===== config.mk =====
export PLATFORM = asap7
export DESIGN_NAME = prng_range_sampler
export DESIGN_NICKNAME = d
export VERILOG_FILES = /design/src/rtl/prng_range_sampler.sv
export SDC_FILE = /design/constraint.sdc
export NUM_CORES = 2
export LEC_CHECK = 0
export ABC_AREA = 1
export BUFFER_PORTS_ARGS = -buffer_cell BUFx4_ASAP7_75t_R
export CELL_PAD_IN_SITES_DETAIL_PLACEMENT = 2
export CELL_PAD_IN_SITES_GLOBAL_PLACEMENT = 2
export CORE_MARGIN = 1.5
export CORE_UTILIZATION = 40
export CORNER = BC
export DETAILED_ROUTE_END_ITERATION = 8
export PLACE_DENSITY = 0.78
export RECOVER_POWER = 25
export SKIP_LAST_GASP = 1
export SLEW_MARGIN = 25
export SYNTH_ARGS = -nofsm -noshare
export SYNTH_HDL_FRONTEND = slang
export SYNTH_SLANG_ARGS = --single-unit

===== constraint.sdc =====
# times in ps, capacitances in fF
create_clock -name clk -period 1022 [get_ports clk]
set_clock_uncertainty 15 [all_clocks]
set_input_delay 153.3 -clock clk [delete_from_list [all_inputs] [get_ports clk]]
set_output_delay 153.3 -clock clk [all_outputs]
set_load 10 [all_outputs]

===== src/rtl/prng_range_sampler.sv =====
// Purpose : map raw PRNG words to unbiased integers in [0, r) (multiply-high + rejection) and stream them out.
// Latency : din sampled at edge n -> dout_valid after edge n+3 (empty FIFO, accepted word); range_load costs W busy cycles.
// Backpressure: valid/ready output; when the FIFO is full and not popping, an accepted sample is dropped and overflow sticks.
//
// Ports:
//   clk, reset            clock, synchronous active-high reset
//   din, din_valid        raw PRNG word and its qualifier (ignored while busy)
//   range_in, range_load  new range r (0 = passthrough); 1-cycle load strobe (also flushes everything)
//   busy                  threshold division in progress
//   dout, dout_valid      output sample / FIFO non-empty
//   dout_ready            consumer accept
//   overflow              sticky sample-dropped flag, cleared by reset or range_load
// Optional: define PRNG_SAMPLER_STATS_EN to add accept_count / reject_count outputs.

module prng_range_sampler #(
  parameter int W     = 32,
  parameter int DEPTH = 16
) (
  input  logic         clk,
  input  logic         reset,
  input  logic [W-1:0] din,
  input  logic         din_valid,
  input  logic [W-1:0] range_in,
  input  logic         range_load,
  output logic         busy,
  output logic [W-1:0] dout,
  output logic         dout_valid,
  input  logic         dout_ready,
  output logic         overflow
`ifdef PRNG_SAMPLER_STATS_EN
  ,
  output logic [31:0]  accept_count,
  output logic [31:0]  reject_count
`endif
);

  localparam int AW = $clog2(DEPTH);
  localparam int CW = (W > 1) ? $clog2(W) : 1;
  localparam logic [CW-1:0] LAST_STEP = CW'(W - 1);
  localparam logic [AW:0]   FULL_CNT  = (AW + 1)'(DEPTH);

  typedef enum logic {RUN, CALC} state_t;

  state_t state, state_nxt;

  // range / threshold
  logic [W-1:0]  r;
  logic [W-1:0]  t;
  logic [W-1:0]  div_q;     // dividend (2^W - r), shifted out MSB first
  logic [W-1:0]  rem;       // partial remainder, always < r
  logic [CW-1:0] cnt;
  logic [W:0]    rem_shift;
  logic [W-1:0]  rem_sub;
  logic [W-1:0]  rem_nxt;
  logic          rem_ge;

  // pipeline
  logic [2*W-1:0] prod;
  logic [2*W-1:0] m;
  logic           s1_vld;
  logic           accept;
  logic           s2_vld;
  logic [W-1:0]   s2_dat;

  // FIFO
  logic [W-1:0] mem [DEPTH];
  logic [AW:0]  wr_ptr, rd_ptr;
  logic [AW:0]  mem_cnt, occ;
  logic         full, pop, push, drop, load_out;

  // ------------------------------------------------------------------
  // Control FSM
  // ------------------------------------------------------------------
  always_ff @(posedge clk) begin
    if (reset) state <= RUN;
    else       state <= state_nxt;
  end

  always_comb begin
    state_nxt = state;
    if (range_load)
      state_nxt = CALC;
    else if (state == CALC && (r == '0 || cnt == LAST_STEP))
      state_nxt = RUN;
  end

  assign busy = (state == CALC);

  // ------------------------------------------------------------------
  // Threshold t = (2^W - r) mod r by restoring division, one bit per cycle.
  // 2^W - r is the W-bit two's complement of r. rem < r always, so the
  // W-bit subtraction below is exact whenever rem_ge is set.
  // ------------------------------------------------------------------
  assign rem_shift = {rem, div_q[W-1]};
  assign rem_ge    = (rem_shift >= {1'b0, r});
  assign rem_sub   = rem_shift[W-1:0] - r;
  assign rem_nxt   = rem_ge ? rem_sub : rem_shift[W-1:0];

  always_ff @(posedge clk) begin
    if (reset) begin
      r     <= '0;
      t     <= '0;
      div_q <= '0;
      rem   <= '0;
      cnt   <= '0;
    end else if (range_load) begin
      r     <= range_in;
      t     <= '0;
      div_q <= ~range_in + {{(W-1){1'b0}}, 1'b1};
      rem   <= '0;
      cnt   <= '0;
    end else if (state == CALC && r != '0) begin
      rem   <= rem_nxt;
      div_q <= {div_q[W-2:0], 1'b0};
      cnt   <= cnt + 1'b1;
      if (cnt == LAST_STEP) t <= rem_nxt;
    end
  end

  // ------------------------------------------------------------------
  // Stage 1: m = din * r. For r = 0 the raw word is placed in the high
  // half; with t = 0 stage 2 then accepts it unchanged.
  // ------------------------------------------------------------------
  assign prod = {{W{1'b0}}, din} * {{W{1'b0}}, r};

  always_ff @(posedge clk) begin
    if (reset || range_load) begin
      s1_vld <= 1'b0;
      m      <= '0;
    end else begin
      s1_vld <= (state == RUN) && din_valid;
      if (state == RUN && din_valid)
        m <= (r == '0) ? {din, {W{1'b0}}} : prod;
    end
  end

  // ------------------------------------------------------------------
  // Stage 2: Lemire rejection on the low half.
  // ------------------------------------------------------------------
  assign accept = (m[W-1:0] >= t);

  always_ff @(posedge clk) begin
    if (reset || range_load) begin
      s2_vld <= 1'b0;
      s2_dat <= '0;
    end else begin
      s2_vld <= s1_vld && accept;
      s2_dat <= m[2*W-1:W];
    end
  end

  // ------------------------------------------------------------------
  // FIFO: memory plus a registered head. Occupancy counts both, so the
  // total capacity is exactly DEPTH.
  // ------------------------------------------------------------------
  assign mem_cnt  = wr_ptr - rd_ptr;
  assign occ      = mem_cnt + {{AW{1'b0}}, dout_valid};
  assign full     = (occ == FULL_CNT);
  assign pop      = dout_valid && dout_ready;
  assign push     = s2_vld && (!full || pop);
  assign drop     = s2_vld && full && !pop;
  assign load_out = (mem_cnt != '0) && (!dout_valid || pop);

  always_ff @(posedge clk) begin
    if (push) mem[wr_ptr[AW-1:0]] <= s2_dat;
  end

  always_ff @(posedge clk) begin
    if (reset || range_load) begin
      wr_ptr     <= '0;
      rd_ptr     <= '0;
      dout       <= '0;
      dout_valid <= 1'b0;
      overflow   <= 1'b0;
    end else begin
      if (push) wr_ptr <= wr_ptr + 1'b1;
      if (load_out) begin
        dout       <= mem[rd_ptr[AW-1:0]];
        rd_ptr     <= rd_ptr + 1'b1;
        dout_valid <= 1'b1;
      end else if (pop) begin
        dout_valid <= 1'b0;
      end
      if (drop) overflow <= 1'b1;
    end
  end

`ifdef PRNG_SAMPLER_STATS_EN
  // One count per stage-2 decision made under the current range.
  always_ff @(posedge clk) begin
    if (reset || range_load) begin
      accept_count <= '0;
      reject_count <= '0;
    end else if (s1_vld && state == RUN) begin
      if (accept) accept_count <= accept_count + 32'd1;
      else        reject_count <= reject_count + 32'd1;
    end
  end
`endif

endmodule


==> out/summary.txt <==
Critical path fanouts, max: 20
Pin count of the biggest net entering global routing: 72
DIE WIDTH: 53.6 µm
HPWL after DPL: 22.4 mm
Adder-cell share of the synthesized area: 0.177
Cell area after layout: 1050 µm²
Cts repair resizes: 0
Drt first pass iters: 4
Initial Util: 0.403
TritonCTS Buffers: 44
Xor and xnor area share after synthesis: 0.0573
Setup violators final: 0
Final core utilization: 0.415
Longest Clk Path Bufs: 3
Mapped Area: 1020 µm²
Max-Cap Viols: 1
Syn_nets: 10100
Ant diodes: 0
Post-synthesis simple-gate area fraction: 0.205
PnR Total Power: 9.21 mW
Pleak: 727 nW
Placed Area: 1030 µm²
M4 routed WL: 2.56 mm
Area delta synth->final: 3.03%
Tot GR Track Use: 0.125
Syn Area/Cell: 0.112 µm²
# rows: 186
GRT Residual Overflow: 0
Routed Antenna Nets: 0
Fin Setup TNS: 0 ps
Critical Path AT: 930 ps
Sequential share of power: 0.148
Place WS: 74.5 ps
Placer Congestion: 0.596
# DRC: 0
Layout cell share with drive strength beyond 1: 0.173
Critical Path End Type: flip-flop
Synthesized instance count: 9141
Worst vdd ir: 7990 µV
Placed cell count: 9404
Post-synth top flop: DFFHQNx1
M3 wire length: 15.5 mm
DR vias: 73100
Combinational Power Share: 0.728
Synth top area share: 0.225
Ys Warns: 1
Final std cells w/o fill: 9500
Worst slew pin tran: 340 ps
Hold WS: 15.2 ps
Core area: 2540 µm²
Critical path type: in -> reg
Number of setup buffers added after CTS: 0
Hold Crit Class: reg -> reg
Clock Latency Late Sink: 81 ps
Routed length per placed instance: 3.17 µm
Worst setup margin: 140 ps
Synth unique cells: 42
Fin crit period: 882 ps
Async S/R FF share, synth: 0
Die Height: 53.6 µm
WHS Path Cells: 1
Switch Pwr: 4.28 mW
Vias in the first global route: 71400
Compound-gate portion of the synthesized area: 0.202
Final Cycle Share: 0.863
Worst hold start: s1_vld$_SDFF_PP0_
RR Endpoint: m[59]$_SDFFE_PP0P_
Routed wire length: 30.1 mm
PD cells: 8740 nW/µm²
CTS tree: done
Pint: 4.93 mW
RR Startpoint: r[9]$_SDFFE_PP0P_
FMAX: 1130 MHz
Via density: 7.70
Largest family of logic cells by synthesized area: simple AND/OR/NAND/NOR gates
Req. time, crit path: 1070 ps
Count of buffers from port buffering: 103
Clock Root Buffer: BUFx16f
Drt first-iter violations: 1492
Slew headroom: -0.0629
Failing checks: max-capacitance violations, max-slew violations
Num Clock Sinks: 788
Status: complete, but fails checks
H-tree levels: 2
Seq/Total Area, Yosys: 0.225
Fin nets: 9857
Post-synthesis register bit count: 788
Global-route wire length before repair: 44.0 mm
Hold Fails Final Rpt: 0
Final Max Tran Viols: 36
R2R setup slack: 150 ps
Worst Setup Start Kind: input port
Area leader, netlist: DFFHQNx1
Synth top area cells: DFFHQNx1, FAx1, NOR2x1, INVx1, AO21x1
Clk slew on worst S/H paths: 13 ps
Top-level I/O count: 104
RSZ-0062 raised after global routing: false
Net Sw Frac: 0.464
R2R depth: 27
WHS Endpoint: s2_vld$_SDFF_PP0_
Clock power frac: 0.124
Total die area: 2870 µm²
Hold_buf cts: 0
M2 wire length: 11.4 mm
[state kept, by name, indices dropped and copies added (netlist names)]
signal      flops
t              32
overflow        1
rem            32
cnt             5
s1_vld          1
dout           32
s2_vld          1
s2_dat         32
dout_valid      1
div_q          32
rd_ptr          5
mem           512
busy            1
wr_ptr          5
m              64
r              32
[layout by cell type, fill, tap and decap left out, drive strengths merged, types with 17 or more instances in the layout]
master / count
INV: 2222
AO221: 98
AOI211: 25
OA21: 464
AO22: 38
NAND2: 388
BUF: 337
AND3: 128
OAI21: 245
AO21: 837
OR2: 19
XNOR2: 77
NOR2: 1462
OA211: 37
OAI22: 24
AND2: 264
NOR3: 17
AOI21: 158
XOR2: 288
NAND3: 24
DFFHQN: 788
AO32: 26
FA: 884
[layout make-up]
type	instances	area [µm²]
clock inverters	16	3.85
inverters	2214	97.1
well taps	560	16.3
clock buffers	66	22.5
fillers	16400	1480
repair buffers	271	28.3
multi-input cells	5585	656
flip-flops and latches	788	230
[cell usage after synthesis, drive strengths merged (77+ instances only)]
| cell type | number |
|---|---|
| AND3 | 128 |
| OA21 | 464 |
| AOI21 | 158 |
| AND2 | 264 |
| XNOR2 | 77 |
| INV | 2214 |
| FA | 884 |
| DFFHQN | 788 |
| AO21 | 837 |
| NAND2 | 388 |
| NOR2 | 1462 |
| OAI21 | 245 |
| AO221 | 98 |
| BUF | 554 |
| XOR2 | 288 |
[metal layers]
metal / global-route usage / vias up / share of wire
M1: - / 25100 / -
M2: 0.291 / 44200 / 0.38
M3: 0.273 / 3570 / 0.52
M4: 0.0232 / 270 / 0.085
M5: 0.0169 / 2 / 0.020
M6: 0 / 0 / 0.000033
M7: 0 / - / 0
[critical path, cell delays in order]
cell and delay, ps:
BUFx4 25, INVx1 46, BUFx6f 28, NOR2x1 20
FAx1 79, FAx1 74, FAx1 60, XNOR2x2 35
XOR2x2 27, FAx1 32, INVx1 16, FAx1 50
XOR2x2 36, INVx1 12, AOI21x1 16, AOI21x1 14
OAI21x1 18, AOI21x1 19, OAI21x1 23, AOI21x1 17
NOR3x1 18, OAI21x1 15, NAND2x1 15, XOR2x1 17
NOR2x1 9, OAI21x1 12
[how the worst max path moves through the flow]
stage                            startpoint                  to  slack (ps)  depth (start not counted)
after floorplan                     din[30]  m[57]$_SDFFE_PP0P_         155                         32
after global placement              din[25]  m[48]$_SDFFE_PP0P_          77                         29
after detailed placement            din[23]  m[48]$_SDFFE_PP0P_          75                         29
after CTS                 r[9]$_SDFFE_PP0P_  m[51]$_SDFFE_PP0P_         158                         27
after global routing                din[25]  m[48]$_SDFFE_PP0P_         124                         29
final                                din[3]  m[48]$_SDFFE_PP0P_         140                         26
[logic make-up (layout without fill, tap and decap cells)]
logic type	after synthesis	in the layout
xor gates and xnor gates	365	365
AOI/OAI and AO/OA	1981	1981
DFF	788	788
buffers and inverters	2768	2567
and+or+nand+nor	2349	2349
adders and majority gates	890	890
[power by group through the flow]
stage / combinational, mW / sequential [mW] / clock, mW
2_1_floorplan: 5.82 / 1.38 / 0
3_3_place_gp: 6.64 / 1.40 / 0
3_5_place_dp: 6.71 / 1.41 / 0
4_1_cts: 6.72 / 1.37 / 1.15
5_1_grt: 6.97 / 1.37 / 1.19
6_report: 6.70 / 1.36 / 1.14
(Power assumes the default switching activity.)
